<file path="config.mk">
export PLATFORM = ihp-sg13g2
export DESIGN_NAME = biquad_filtro
export DESIGN_NICKNAME = d
export VERILOG_FILES = /design/src/rtl/ecualizador_pkg.sv /design/src/rtl/sync_flanco.sv /design/src/rtl/biquad_filtro.sv
export SDC_FILE = /design/constraint.sdc
export NUM_CORES = 1
export LEC_CHECK = 0
export BUFFER_PORTS_ARGS = -buffer_cell sg13g2_buf_2
export CAP_MARGIN = 20
export CORE_MARGIN = 20
export CORE_UTILIZATION = 54
export DETAILED_ROUTE_END_ITERATION = 10
export PLACE_DENSITY = 0.73
export SLEW_MARGIN = 20
export SYNTH_ARGS = -nofsm -noshare
export SYNTH_HDL_FRONTEND = slang
export SYNTH_SLANG_ARGS = --single-unit
</file>
<file path="constraint.sdc">
create_clock -name clk -period 4 [get_ports clk]
set_clock_uncertainty 0.05 [all_clocks]
set_input_delay 0 -clock clk [delete_from_list [all_inputs] [get_ports clk]]
set_output_delay 0 -clock clk [all_outputs]
set_load 0.005 [all_outputs]
</file>
<file path="src/rtl/ecualizador_pkg.sv">
// -----------------------------------------------------------------------------
// ecualizador_pkg
// Shared types and constants for the equaliser signal chain.
//   - estado_t        : biquad sequencer states (IDLE, MAC, OUT)
//   - COEF_W/FRAC     : sample/coefficient width and Q2.13 fraction bits
//   - ACC_W/PROD_W    : accumulator and product widths
//   - redondear_saturar : round-half-up, shift by FRAC, clamp to 16 bits
// -----------------------------------------------------------------------------
package ecualizador_pkg;

    typedef enum logic [1:0] {
        IDLE = 2'd0,
        MAC  = 2'd1,
        OUT  = 2'd2
    } estado_t;

    localparam int COEF_W = 16;
    localparam int FRAC   = 13;
    localparam int ACC_W  = 35;
    localparam int PROD_W = 2 * COEF_W;
    localparam int SHR_W  = ACC_W - FRAC;

    // Index of the last product term (B0, B1, B2, A1, A2 -> 0..4)
    localparam logic [2:0] K_LAST = 3'd4;

    // Half an LSB of the output before the shift: round half up
    localparam logic signed [ACC_W-1:0] REDONDEO = 35'sd4096;

    localparam logic signed [SHR_W-1:0] SAT_MAX = 22'sd32767;
    localparam logic signed [SHR_W-1:0] SAT_MIN = -22'sd32768;

    // Round the accumulator, drop the fraction bits and clamp to 16 bits.
    // Taking the upper slice of the rounded sum is the arithmetic shift.
    function automatic logic signed [COEF_W-1:0] redondear_saturar(
        input logic signed [ACC_W-1:0] acc
    );
        logic signed [ACC_W-1:0]  suma;
        logic signed [SHR_W-1:0]  desp;
        logic signed [COEF_W-1:0] res;
        suma = acc + REDONDEO;
        desp = suma[ACC_W-1:FRAC];
        if (desp > SAT_MAX) begin
            res = SAT_MAX[COEF_W-1:0];
        end else if (desp < SAT_MIN) begin
            res = SAT_MIN[COEF_W-1:0];
        end else begin
            res = desp[COEF_W-1:0];
        end
        return res;
    endfunction

endpackage

</file>
<file path="src/rtl/sync_flanco.sv">
// -----------------------------------------------------------------------------
// sync_flanco
// Brings the ADC receiver's `listo` level into the system clock domain and
// produces a one-cycle pulse on each rising edge of the synchronised level.
// Ports:
//   clk    in  system clock
//   reset  in  asynchronous, active-high; clears all three flops
//   d      in  asynchronous level to synchronise
//   flanco out one-cycle rising-edge pulse of the synchronised level
// -----------------------------------------------------------------------------
module sync_flanco (
    input  logic clk,
    input  logic reset,
    input  logic d,
    output logic flanco
);

    logic meta_r;
    logic sync_r;
    logic prev_r;

    // Two-stage synchroniser plus the history flop for edge detection
    always_ff @(posedge clk or posedge reset) begin
        if (reset) begin
            meta_r <= 1'b0;
            sync_r <= 1'b0;
            prev_r <= 1'b0;
        end else begin
            meta_r <= d;
            sync_r <= meta_r;
            prev_r <= sync_r;
        end
    end

    // Both operands are flops, so the pulse is glitch-free and one clk wide
    assign flanco = sync_r & ~prev_r;

endmodule

</file>
<file path="src/rtl/biquad_filtro.sv">
// -----------------------------------------------------------------------------
// biquad_filtro
// Second-order IIR stage between the ADC receiver and the equaliser mixer.
//   y[n] = (B0*x[n] + B1*x[n-1] + B2*x[n-2] - A1*y[n-1] - A2*y[n-2]) >> 13
// One shared multiplier evaluates the five terms over five MAC cycles; the
// result is rounded half up, saturated to 16 bits and fed back as y[n-1].
// Parameters: B0, B1, B2, A1, A2 -- signed Q2.13 coefficients.
// Ports:
//   clk      in  system clock
//   reset    in  asynchronous, active-high
//   d_in     in  16-bit signed sample, stable while listo is high
//   listo    in  sample-ready level from the ADC receiver (other clock domain)
//   y_out    out filtered sample, held until the next result
//   y_valid  out one-cycle strobe when y_out is updated
//   busy     out high from capture through the y_valid cycle
//   overrun  out sticky; a sample edge arrived while a computation was running
// -----------------------------------------------------------------------------
module biquad_filtro
    import ecualizador_pkg::*;
#(
    parameter logic signed [COEF_W-1:0] B0 = 16'sh2000,
    parameter logic signed [COEF_W-1:0] B1 = 16'sh0000,
    parameter logic signed [COEF_W-1:0] B2 = 16'sh0000,
    parameter logic signed [COEF_W-1:0] A1 = 16'sh0000,
    parameter logic signed [COEF_W-1:0] A2 = 16'sh0000
) (
    input  logic                     clk,
    input  logic                     reset,
    input  logic signed [COEF_W-1:0] d_in,
    input  logic                     listo,
    output logic signed [COEF_W-1:0] y_out,
    output logic                     y_valid,
    output logic                     busy,
    output logic                     overrun
);

    estado_t                  state_r;
    estado_t                  state_s;
    logic                     flanco_s;
    logic [2:0]               k_r;

    logic signed [COEF_W-1:0] x0_r;
    logic signed [COEF_W-1:0] x1_r;
    logic signed [COEF_W-1:0] x2_r;
    logic signed [COEF_W-1:0] y1_r;
    logic signed [COEF_W-1:0] y2_r;
    logic signed [ACC_W-1:0]  acc_r;

    logic signed [COEF_W-1:0] coef_s;
    logic signed [COEF_W-1:0] oper_s;
    logic                     resta_s;
    logic signed [PROD_W-1:0] prod_s;
    logic signed [ACC_W-1:0]  prod_ext_s;
    logic signed [COEF_W-1:0] y_sat_s;

    logic signed [COEF_W-1:0] y_out_r;
    logic                     y_valid_r;
    logic                     busy_r;
    logic                     overrun_r;

    sync_flanco u_sync (
        .clk    (clk),
        .reset  (reset),
        .d      (listo),
        .flanco (flanco_s)
    );

    // Operand selection for the shared multiplier; feedback terms subtract
    always_comb begin
        coef_s  = 16'sh0000;
        oper_s  = 16'sh0000;
        resta_s = 1'b0;
        case (k_r)
            3'd0: begin
                coef_s = B0;
                oper_s = x0_r;
            end
            3'd1: begin
                coef_s = B1;
                oper_s = x1_r;
            end
            3'd2: begin
                coef_s = B2;
                oper_s = x2_r;
            end
            3'd3: begin
                coef_s  = A1;
                oper_s  = y1_r;
                resta_s = 1'b1;
            end
            3'd4: begin
                coef_s  = A2;
                oper_s  = y2_r;
                resta_s = 1'b1;
            end
            default: begin
                coef_s  = 16'sh0000;
                oper_s  = 16'sh0000;
                resta_s = 1'b0;
            end
        endcase
    end

    assign prod_s     = coef_s * oper_s;
    assign prod_ext_s = {{(ACC_W-PROD_W){prod_s[PROD_W-1]}}, prod_s};
    assign y_sat_s    = redondear_saturar(acc_r);

    // Sequencer next-state logic
    always_comb begin
        state_s = state_r;
        case (state_r)
            IDLE: begin
                if (flanco_s) begin
                    state_s = MAC;
                end else begin
                    state_s = IDLE;
                end
            end
            MAC: begin
                if (k_r == K_LAST) begin
                    state_s = OUT;
                end else begin
                    state_s = MAC;
                end
            end
            OUT: begin
                state_s = IDLE;
            end
            default: begin
                state_s = IDLE;
            end
        endcase
    end

    // Sequencer state register
    always_ff @(posedge clk or posedge reset) begin
        if (reset) begin
            state_r <= IDLE;
        end else begin
            state_r <= state_s;
        end
    end

    // Capture, multiply-accumulate, output register and history shift
    always_ff @(posedge clk or posedge reset) begin
        if (reset) begin
            k_r       <= 3'd0;
            x0_r      <= 16'sh0000;
            x1_r      <= 16'sh0000;
            x2_r      <= 16'sh0000;
            y1_r      <= 16'sh0000;
            y2_r      <= 16'sh0000;
            acc_r     <= {ACC_W{1'b0}};
            y_out_r   <= 16'sh0000;
            y_valid_r <= 1'b0;
        end else begin
            y_valid_r <= 1'b0;
            case (state_r)
                IDLE: begin
                    if (flanco_s) begin
                        x0_r  <= d_in;
                        acc_r <= {ACC_W{1'b0}};
                        k_r   <= 3'd0;
                    end
                end
                MAC: begin
                    if (resta_s) begin
                        acc_r <= acc_r - prod_ext_s;
                    end else begin
                        acc_r <= acc_r + prod_ext_s;
                    end
                    k_r <= k_r + 3'd1;
                end
                OUT: begin
                    y_out_r   <= y_sat_s;
                    y_valid_r <= 1'b1;
                    x2_r      <= x1_r;
                    x1_r      <= x0_r;
                    y2_r      <= y1_r;
                    // The clamped value, not the raw sum, is what feeds back
                    y1_r      <= y_sat_s;
                end
                default: begin
                    k_r <= 3'd0;
                end
            endcase
        end
    end

    // Status flags: busy spans capture through the y_valid cycle;
    // an edge seen outside IDLE is dropped and latches overrun
    always_ff @(posedge clk or posedge reset) begin
        if (reset) begin
            busy_r    <= 1'b0;
            overrun_r <= 1'b0;
        end else begin
            busy_r <= (state_s != IDLE) || (state_r == OUT);
            if (flanco_s && (state_r != IDLE)) begin
                overrun_r <= 1'b1;
            end
        end
    end

    assign y_out   = y_out_r;
    assign y_valid = y_valid_r;
    assign busy    = busy_r;
    assign overrun = overrun_r;

endmodule

</file>
==> impl_metrics.tcl, run 1 <==
set metrics [dict create \
    status "finished with violations" \
    violated_checks "fanout limit" \
    clock_power_share_pct 13.1 \
    fanout_violations 1 \
    area_of_the_core_sq_um 17000 \
    worst_hold_path_cell_count 2 \
    hold_violations 0 \
    cts.repair.resized 0 \
    startpoint_type "flip-flop" \
    syn_nets 718 \
    pre_cts_ws_ns 1.36 \
    synthesis.yosys.warnings 1 \
    gp_routability_congestion 0.506 \
    worst_reg_to_reg_path_cell_count 11 \
    filler_cell_count 932 \
    tritoncts_num_sinks 66 \
    core_rows 34 \
    first_pass_iters 5 \
    p_sw_share_pct 39.8 \
    tapcell.inserted 0 \
    grt.overflow.total 0 \
    commonest_non_fill_non_tap_cell_in_the_layout "sg13g2_dfrbpq_1" \
    seq_area_frac_synth_pct 33.9 \
    worst_pin_slew_ns 0.606 \
    remaining_number_of_nets_flagged_by_the_antenna_check_after_routing 0 \
    cts_htree_levels 4 \
    hold-path-endpoint "u_sync.meta_r$_DFF_PP0_" \
    r2r_end "acc_r[34]$_DFFE_PP0P_" \
    design.die.area_sq_um 29900 \
    wirelength_mm 18.9 \
    mostFrequentLayoutCells "sg13g2_dfrbpq_1, sg13g2_nand2_1, sg13g2_inv_1" \
    powerDensity_nw_per_um2 382 \
    antenna_found_initial 0 \
    fmax_mhz 367 \
    grt_util_all_layers_pct 8.55 \
    number_of_global_route_vias_before_repair 5059 \
    antenna_cells_inserted 0 \
    peakVddDrop_uv 10400 \
    timing.setup.critical_path_class "flip-flop to flip-flop" \
    yosys.cell_types.count 36 \
    clk_transition_reported_paths_ns 0.04 \
    sequentialPowerShare_pct 37.6 \
    cell_internal_pwr_w 0.00238 \
    post-route-drc-count 0 \
    tritoncts "done" \
    report.final.setup_viol 0 \
    cts_inserted_buffers 17 \
    hp-class "input port to flip-flop" \
    endpoint_kind "flip-flop" \
    placement.io_buffers 37 \
    seqCellArea_sq_um 3230 \
    die_y_um 173 \
    netlist_area_sq_um 9540 \
    timing.rr.start "x0_r[4]$_DFFE_PP0P_" \
    static-leakage-power_nw 471 \
    clock_tree_buffer_depth 2 \
    layout_cell_share_with_drive_strength_beyond_1_pct 8.79 \
    vias_cell 6.77 \
    grt_pass1_wl_mm 30.6 \
    syn_area_per_cell_sq_um 13.7 \
    die-width_um 173 \
    timing.critical_path.fanout_max 8 \
    timing.final.max_slew_violations 0 \
    dr.first_iter.drc_count 231 \
    worst_skew_pair.late_latency_ns 0.33 \
    nets_finish 781 \
    final_period_util_pct 68.1 \
    timing.max_slew.rel_slack_pct 75.8 \
    min_period_ns 2.72 \
    regToRegSetupSlack_ns 1.28 \
    design.portCount 38 \
    cap_viol_max_count 0 \
    p_sw_w 0.00157 \
    detailedPlacementHpwl_mm 14.7 \
    grt_setup_unrepaired "false" \
    routed_wire_length_per_instance_um 24.4 \
    grt_start_max_net_pins 17 \
    multi_input_gate_area_sq_um 5300 \
    hold_path.startpoint "listo" \
    cts.root.buffer_cell "sg13g2_buf_4" \
    synthToLayoutAreaGrowth_pct 8.25 \
    num_vias 5242 \
    synth_seq_cells 66 \
    finalSetupTns_ns 0 \
    start_util_pct 56.0 \
    post-route-worst-setup-slack_ns 1.28 \
    synthCells 699 \
    power.share.combinational_pct 49.3 \
    cp_data_required_time_ns 4.16 \
    cp.arrival_ns 2.89 \
]
power by group through the flow:
stage / logic [W] / clock network, W / registers [W]
floorplan: 0.00167 / 0 / 0.00137
global placement: 0.00186 / 0 / 0.00148
detailed placement: 0.00190 / 0 / 0.00149
CTS: 0.00192 / 0.000530 / 0.00148
global route: 0.00216 / 0.000560 / 0.00152
finish: 0.00195 / 0.000519 / 0.00149
worst max path at each step:
stage                              from                     to  slack, ns  depth (start not counted)
global placement    x0_r[4]$_DFFE_PP0P_  acc_r[30]$_DFFE_PP0P_       1.50                         12
CTS                 x0_r[4]$_DFFE_PP0P_  acc_r[30]$_DFFE_PP0P_       1.33                         12
global route        x0_r[4]$_DFFE_PP0P_  acc_r[34]$_DFFE_PP0P_       1.06                         11
floorplan           x0_r[1]$_DFFE_PP0P_  acc_r[30]$_DFFE_PP0P_       1.80                         13
finish              x0_r[4]$_DFFE_PP0P_  acc_r[34]$_DFFE_PP0P_       1.28                         11
detailed placement  x0_r[4]$_DFFE_PP0P_  acc_r[30]$_DFFE_PP0P_       1.36                         12
routing by layer:
| metal | wire [um] | vias up | GRT usage [%] | share of wire (%) |
|---|---|---|---|---|
| Metal5 | 7 | - | 0 | 0.037 |
| Metal4 | 879 | 4 | 0.150 | 4.7 |
| Metal3 | 8750 | 183 | 14.0 | 46 |
| Metal2 | 9250 | 2427 | 20.8 | 49 |
| Metal1 | - | 2628 | - | - |
sequential cells by signal (all words and copies together) (netlist names):
register and cells:
u_sync.sync_r 1, u_sync.prev_r 1, state_r 2, y_out 16
k_r 3, y_valid 1, acc_r 23, x0_r 16
busy 1, u_sync.meta_r 1, overrun 1
final cells by class:
type	count	area share, %
Clock buffer	17	3.79
Multi-Input combinational cell	514	51.3
Clock inverter	14	0.738
Inverter	48	2.53
Sequential cell	66	31.3
Timing Repair Buffer	115	10.3
cells by family (layout without fill, tap and decap cells):
logic type      count (synthesis)  count (layout)  share of synthesized area (%)
simple gates                  287             287                           27.6
compound gates                174             174                           19.1
buf+inv                       119             194                           10.6
flops                          66              66                           33.9
xor+xnor                       33              33                           5.02
mux                            20              20                           3.84
worst max-delay path: stages (launching register included):
cell and delay (ns):
sg13g2_dfrbpq_1 0.23, sg13g2_nor3_1 0.26, sg13g2_nand4_1 0.46, sg13g2_o21ai_1 0.43
sg13g2_a22oi_1 0.15, sg13g2_a21o_1 0.18, sg13g2_a22oi_1 0.14, sg13g2_and3_1 0.16
sg13g2_a221oi_1 0.16, sg13g2_a221oi_1 0.23, sg13g2_nand2b_1 0.12, sg13g2_a22oi_1 0.07
stage by stage:
| step | instances | instance area (sq um) | utilization (%) | hold WS, ns | total power (W) |
|---|---|---|---|---|---|
| floorplan | 699 | 9540 | - | -0.0178 | 0.00304 |
| global placement | 725 | 9570 | 56.2 | 0.0421 | 0.00334 |
| detailed placement | 725 | 9570 | 56.2 | 0.0418 | 0.00339 |
| CTS | 774 | 10300 | 60.7 | 0.0606 | 0.00394 |
| global route | 774 | 10300 | 60.7 | 0.0452 | 0.00424 |
| finish | 774 | 10300 | 60.7 | 0.0774 | 0.00395 |
synthesized netlist by cell type:
cell	n	area (sq um)
sg13g2_a21oi_1	39	354
sg13g2_mux2_1	18	327
sg13g2_buf_2	13	118
sg13g2_or3_2	2	29.0
sg13g2_nand3_1	29	263
sg13g2_and2_1	16	145
sg13g2_or4_1	1	14.5
sg13g2_o21ai_1	55	499
sg13g2_dfrbpq_1	66	3230
sg13g2_nor4_2	3	65.3
sg13g2_nor2b_1	7	63.5
sg13g2_nand4_1	16	174
sg13g2_buf_4	9	131
sg13g2_xnor2_1	22	319
sg13g2_and4_1	6	87.1
sg13g2_inv_1	48	261
sg13g2_or2_1	8	72.6
sg13g2_nor3_1	33	299
sg13g2_and3_1	6	76.2
sg13g2_nor3_2	4	65.3
sg13g2_buf_16	2	90.7
sg13g2_xor2_1	11	160
sg13g2_or3_1	7	88.9
sg13g2_a22oi_1	44	477
sg13g2_nor2_1	48	348
sg13g2_a21oi_2	2	29.0
sg13g2_nand2_1	65	472
sg13g2_a221oi_1	16	232
sg13g2_a21o_1	18	229
sg13g2_nor4_1	9	98.0
sg13g2_buf_1	43	312
sg13g2_nand3b_1	7	88.9
sg13g2_buf_8	4	94.3
sg13g2_nor2_2	1	10.9
sg13g2_mux2_2	2	39.9
sg13g2_nand2b_1	19	172
what timing repair did:
action / 4_1_cts / 5_1_grt
hold buffers: 18 / 0
setup buffers: 0 / 0
hold endpoints to repair: 20 / 0
(Power assumes the default switching activity.)
==> inputs of run 2 (changes only) <==
--- a/config.mk
+++ b/config.mk
@@ -8,9 +8,9 @@
 export BUFFER_PORTS_ARGS = -buffer_cell sg13g2_buf_2
 export CAP_MARGIN = 20
 export CORE_MARGIN = 20
-export CORE_UTILIZATION = 54
+export CORE_UTILIZATION = 53
 export DETAILED_ROUTE_END_ITERATION = 10
-export PLACE_DENSITY = 0.73
+export PLACE_DENSITY = 0.75
 export SLEW_MARGIN = 20
 export SYNTH_ARGS = -nofsm -noshare
 export SYNTH_HDL_FRONTEND = slang
==> constraint.sdc (replaced) <==
create_clock -name clk -period 2.4 [get_ports clk]
set_clock_uncertainty 0.05 [all_clocks]
set_input_delay 0 -clock clk [delete_from_list [all_inputs] [get_ports clk]]
set_output_delay 0 -clock clk [all_outputs]
set_load 0.005 [all_outputs]
==> run 2 against run 1 <==
  * The run still ends with fanout limit unresolved
  * Sequential cell count unchanged
  * Fmax rose by 18%
  * Sequential share of layout area decreased by 0.96 points
  * Combinational power is 75% higher
  * Core utilization rose by 1.3 points
  * Critical endpoint is now acc_r[32]$_DFFE_PP0P_
  * Largest power group unchanged
==> impl_metrics.tcl, run 2 (synthesis results as in run 1) <==
set metrics [dict create \
    status "finished with violations" \
    violated_checks "fanout limit" \
    tritoncts_num_sinks 66 \
    placement.io_buffers 37 \
    antenna_found_initial 0 \
    mostFrequentLayoutCells "sg13g2_buf_1, sg13g2_nand2_1, sg13g2_dfrbpq_1" \
    nets_finish 819 \
    post-route-drc-count 0 \
    wirelength_mm 18.8 \
    grt_setup_unrepaired "true" \
    cts_inserted_buffers 17 \
    worst_pin_slew_ns 0.586 \
    max_flop_register "acc_r" \
    longest_individual_stage_delay_on_the_worst_path_ns 0.27 \
    vias_cell 6.63 \
    routed_wire_length_per_instance_um 23.1 \
    first_pass_iters 5 \
    r2r_end "acc_r[32]$_DFFE_PP0P_" \
    antenna_cells_inserted 0 \
    number_of_flip_flops_in_the_largest_register 23 \
    cts.root.buffer_cell "sg13g2_buf_4" \
    fmax_mhz 434 \
    dpl-instance-area_sq_um 9730 \
    post-route-cell-area_sq_um 10700 \
    die_y_um 174 \
    peakVddDrop_uv 10700 \
    endpoint_kind "flip-flop" \
    timing.critical_path.fanout_max 8 \
    clock_tree_buffer_depth 2 \
    regToRegSetupSlack_ns 0.1 \
    grt_util_all_layers_pct 8.29 \
    timing.rr.start "x0_r[1]$_DFFE_PP0P_" \
    layout_cell_share_with_drive_strength_beyond_1_pct 11.2 \
    sequentialPowerShare_pct 36.5 \
    hp-class "input port to async pin" \
    gp_routability_congestion 0.504 \
    dr.first_iter.drc_count 305 \
    power.share.combinational_pct 50.7 \
    cpLargestDelayFamily "compound AO/OA/AOI/OAI gates" \
    detailedPlacementHpwl_mm 14.4 \
    timing.critical_path.cells "or3_2, buf_2, nor3_2, xor2_1, o21ai_1, a22oi_1, a221oi_1, buf_2, nand3b_1, a221oi_1, buf_2, a221oi_1, buf_2, nand2b_1, a22oi_1" \
    core_rows 34 \
    design.die.area_sq_um 30300 \
    synthToLayoutAreaGrowth_pct 11.8 \
    timing.max_slew.rel_slack_pct 76.6 \
    p_sw_share_pct 39.6 \
    remaining_number_of_nets_flagged_by_the_antenna_check_after_routing 0 \
    timing.final.max_slew_violations 0 \
    timing.setup.critical_path_class "flip-flop to flip-flop" \
    crit_path_end "acc_r[32]$_DFFE_PP0P_" \
    clock_power_share_pct 12.9 \
    hold_violations 0 \
    cp_data_required_time_ns 2.56 \
    cap_viol_max_count 0 \
    timing.critical_path.buf_inv 4 \
    worst-path-stages 15 \
    die-width_um 174 \
    cp.arrival_ns 2.46 \
    fin_worst_hold_slack_ns 0.00854 \
    worst_skew_pair.late_latency_ns 0.33 \
    static-leakage-power_nw 470 \
    cts_htree_levels 4 \
    fanout_violations 1 \
    area_of_the_core_sq_um 17200 \
    tapcell.inserted 0 \
    cell_internal_pwr_w 0.00408 \
    grt_pass1_wl_mm 30.2 \
    worst_reg_to_reg_path_cell_count 15 \
    critical_path.slowest_cell "sg13g2_or3_2" \
    final_period_util_pct 96.0 \
    min_period_ns 2.30 \
    startpoint_type "flip-flop" \
    filler_cell_count 913 \
    timing.critical_path.mode_cell "sg13g2_buf_2" \
    report.final.setup_viol 0 \
    report.power.total_w 0.00675 \
    p_sw_w 0.00268 \
    grt.overflow.total 0 \
    post-route-util_pct 62.0 \
    clk_transition_reported_paths_ns 0.03 \
    startpoint "x0_r[1]$_DFFE_PP0P_" \
    powerDensity_nw_per_um2 633 \
    design.portCount 38 \
    num_vias 5381 \
    start_util_pct 55.4 \
    grt_start_max_net_pins 17 \
    tritoncts "done" \
    commonest_non_fill_non_tap_cell_in_the_layout "sg13g2_buf_1" \
    number_of_global_route_vias_before_repair 4954 \
]
-- run 2: changes by cell type in the layout (fill, tap and decap cells not counted), sizes merged --
cell	change
dlygate4sd3	-1
buf	+39
-- run 2: cell type report --
cell class | count | area (sq um) | area share, %
clock buffer | 17 | 392 | 3.67
clock inverter | 14 | 76.2 | 0.714
inverter | 48 | 261 | 2.45
multi-input combinational | 514 | 5330 | 50.0
sequential | 66 | 3240 | 30.3
timing repair buffer | 153 | 1370 | 12.8
-- run 2: per-stage QoR --
stage,setup slack [ns],TNS [ns],instances
finish,0.0952,0,812
global route,-0.0168,-0.0168,812
CTS,0.0309,0,794
detailed placement,0.0366,0,746
global placement,0.102,0,746
floorplan,0.201,0,699
-- run 2: power groups by stage --
stage          registers, W  logic [W]  clock network [W]
6_report            0.00246    0.00342           0.000869
5_1_grt             0.00252    0.00376           0.000933
4_1_cts             0.00246    0.00327           0.000886
3_5_place_dp        0.00247    0.00324                  0
3_3_place_gp        0.00245    0.00315                  0
2_1_floorplan       0.00228    0.00279                  0
-- run 2: metal layers --
layer   vias up  wire (um)  GRT usage (%)
Metal1     2713          -              -
Metal5        -         19              0
Metal4        2       1290         0.0888
Metal3      268       8310           12.9
Metal2     2398       9180           21.1
-- run 2: worst min path at each step --
stage,slack [ns],to,startpoint
global route,0.02,state_r[1]$_DFF_PP0_,reset
detailed placement,0.04,u_sync.meta_r$_DFF_PP0_,listo
CTS,0.02,state_r[0]$_DFF_PP0_,reset
floorplan,-0.02,u_sync.meta_r$_DFF_PP0_,listo
global placement,0.04,u_sync.meta_r$_DFF_PP0_,listo
finish,0.009,k_r[1]$_DFFE_PP0P_,reset
-- run 2: timing repair --
action | in CTS | in global routing
endpoints found under the setup margin | 0 | 17
endpoints found under the hold margin | 17 | 0
hold buffers | 17 | 0
resized for setup | 0 | 19
setup buffers | 0 | 18
==> inputs of run 3 (changes only) <==
--- a/config.mk
+++ b/config.mk
@@ -7,10 +7,12 @@
 export LEC_CHECK = 0
 export BUFFER_PORTS_ARGS = -buffer_cell sg13g2_buf_2
 export CAP_MARGIN = 20
+export CELL_PAD_IN_SITES_DETAIL_PLACEMENT = 1
+export CELL_PAD_IN_SITES_GLOBAL_PLACEMENT = 2
 export CORE_MARGIN = 20
-export CORE_UTILIZATION = 53
+export CORE_UTILIZATION = 34
 export DETAILED_ROUTE_END_ITERATION = 10
-export PLACE_DENSITY = 0.75
+export PLACE_DENSITY = 0.74
 export SLEW_MARGIN = 20
 export SYNTH_ARGS = -nofsm -noshare
 export SYNTH_HDL_FRONTEND = slang
==> run 3 against run 2 <==
  * Die area increased by 42%
  * First-iteration DRC count increased by 1.3%
  * The flow still finishes with violations (fanout limit)
  * Global-route usage decreased by 0.63 points
  * Wire length increased by 28%
  * Clock-buffer cell count unchanged
==> impl_metrics.tcl, run 3 (synthesis results as in run 1) <==
set metrics [dict create \
    layout_cell_share_with_drive_strength_beyond_1_pct 11.8 \
    design.portCount 38 \
    tapcell.inserted 0 \
    timing.setup.critical_path_class "flip-flop to flip-flop" \
    dr.first_iter.drc_count 309 \
    area_of_the_core_sq_um 27200 \
    sequentialPowerShare_pct 32.1 \
    antenna_cells_inserted 0 \
    timing.final.max_slew_violations 0 \
    first_pass_iters 4 \
    detailedPlacementHpwl_mm 18.7 \
    cp.arrival_ns 2.46 \
    tritoncts_num_sinks 66 \
    status "finished with violations" \
    layout.cells.non_filler 836 \
    routed_wire_length_per_instance_um 28.8 \
    fmax_mhz 430 \
    cts.root.buffer_cell "sg13g2_buf_8" \
    min_period_ns 2.33 \
    clock_power_share_pct 19.0 \
    design.die.area_sq_um 43100 \
    hp-class "input port to async pin" \
    die-width_um 208 \
    p_sw_share_pct 38.8 \
    remaining_number_of_nets_flagged_by_the_antenna_check_after_routing 0 \
    startpoint_type "flip-flop" \
    final_period_util_pct 97.0 \
    power.share.combinational_pct 48.9 \
    static-leakage-power_nw 968 \
    pre_cts_ws_ns 0.0853 \
    p_sw_w 0.00298 \
    number_of_flip_flops_in_the_largest_register 23 \
    post-route-drc-count 0 \
    worst_skew_pair.late_latency_ns 0.30 \
    timing.critical_path.fanout_max 4 \
    mostFrequentLayoutCells "sg13g2_buf_1, sg13g2_dfrbpq_1, sg13g2_nand2_1" \
    antenna_found_initial 0 \
    timing.max_slew.rel_slack_pct 76.1 \
    powerDensity_nw_per_um2 681 \
    clock_tree_buffer_depth 2 \
    cp_data_required_time_ns 2.53 \
    post-route-util_pct 41.4 \
    fanout_violations 1 \
    commonest_non_fill_non_tap_cell_in_the_layout "sg13g2_buf_1" \
    grt.overflow.total 0 \
    die_y_um 208 \
    tritoncts "done" \
    placement.io_buffers 37 \
    hold_violations 0 \
    start_util_pct 35.1 \
    cts_inserted_buffers 17 \
    nets_finish 843 \
    number_of_global_route_vias_before_repair 5653 \
    cap_viol_max_count 0 \
    endpoint_kind "flip-flop" \
    core_rows 43 \
    grt_pass1_wl_mm 37.8 \
    placed_cells 765 \
    vias_cell 6.53 \
    violated_checks "fanout limit" \
    peakVddDrop_uv 29200 \
    filler_cell_count 2031 \
    grt_start_max_net_pins 17 \
    num_vias 5463 \
    finalSetupTns_ns 0 \
    clk_transition_reported_paths_ns 0.03 \
    worst_pin_slew_ns 0.600 \
    max_flop_register "acc_r" \
    synthToLayoutAreaGrowth_pct 17.9 \
    report.final.setup_viol 0 \
    cts_htree_levels 4 \
    post-route-worst-setup-slack_ns 0.0727 \
    grt_util_all_layers_pct 7.66 \
    wirelength_mm 24.0 \
    cell_internal_pwr_w 0.00469 \
    gp_routability_congestion 0.478 \
]
[run 3: changes by cell type in the layout (fill, tap and decap cells not counted), moves of 3 or more]
cell           change
sg13g2_buf_1      +19
sg13g2_buf_8      -13
sg13g2_buf_2       +3
sg13g2_buf_16     +16
[run 3: final timing paths]
kind,start,cells after the start,slack (ns),to
max in group asynchronous,reset,5,1.56,x0_r[8]$_DFFE_PP0P_
max,x0_r[4]$_DFFE_PP0P_,16,0.07,acc_r[34]$_DFFE_PP0P_
min reg2reg,u_sync.meta_r$_DFF_PP0_,0,0.14,u_sync.sync_r$_DFF_PP0_
max reg2reg,x0_r[4]$_DFFE_PP0P_,16,0.07,acc_r[34]$_DFFE_PP0P_
min in group clk,listo,2,0.11,u_sync.meta_r$_DFF_PP0_
min,reset,2,0.03,y_out[11]$_DFFE_PP0P_
[run 3: what timing repair did]
| action | in CTS | in global routing |
|---|---|---|
| resized for setup | 0 | 21 |
| setup buffers | 0 | 23 |
| setup endpoints to repair | 0 | 12 |
| endpoints found under the hold margin | 17 | 0 |
| hold buffers | 17 | 0 |
[run 3: metal layers]
metal | track usage, % | vias to the layer above | share of wire [%] | wire length, um
Metal5 | 0 | - | 0.046 | 11
Metal4 | 0 | 3 | 2.5 | 592
Metal3 | 12.1 | 100 | 43 | 10400
Metal2 | 19.3 | 2602 | 54 | 13000
Metal1 | - | 2758 | - | -
[run 3: metrics by stage]
stage / hold slack [ns] / instance area (sq um) / power [W]
floorplan: -0.0178 / 9540 / 0.00506
global placement: 0.0414 / 9880 / 0.00589
detailed placement: 0.0422 / 9880 / 0.00602
CTS: 0.0230 / 11000 / 0.00753
global route: 0.0383 / 11200 / 0.00823
finish: 0.0263 / 11200 / 0.00766
[run 3: layout make-up]
class | count | area (sq um) | area share [%]
multi-input combinational | 514 | 5340 | 47.5
sequential | 66 | 3240 | 28.8
timing repair buffer | 177 | 1580 | 14.1
clock buffer | 17 | 749 | 6.66
inverter | 48 | 263 | 2.34
clock inverter | 14 | 76.2 | 0.678
[run 3: power groups by stage]
stage               Sequential [W]  Combinational, W  Clock, W
floorplan                  0.00228           0.00279         0
global placement           0.00246           0.00343         0
detailed placement         0.00247           0.00355         0
CTS                        0.00246           0.00359   0.00148
global route               0.00251           0.00418   0.00153
finish                     0.00246           0.00375   0.00146
[run 3: worst max-delay path, cell delays in order (launching register included)]
cell,delay [ns]
sg13g2_dfrbpq_1,0.21
sg13g2_nor3_1,0.14
sg13g2_buf_2,0.13
sg13g2_nand3_1,0.15
sg13g2_buf_1,0.11
sg13g2_a221oi_1,0.14
sg13g2_nand4_1,0.13
sg13g2_buf_2,0.12
sg13g2_or2_1,0.10
sg13g2_a221oi_1,0.09
sg13g2_buf_2,0.13
sg13g2_nand3b_1,0.10
sg13g2_a221oi_1,0.08
sg13g2_buf_2,0.12
sg13g2_a221oi_1,0.22
sg13g2_nand2b_1,0.12
sg13g2_a22oi_1,0.06
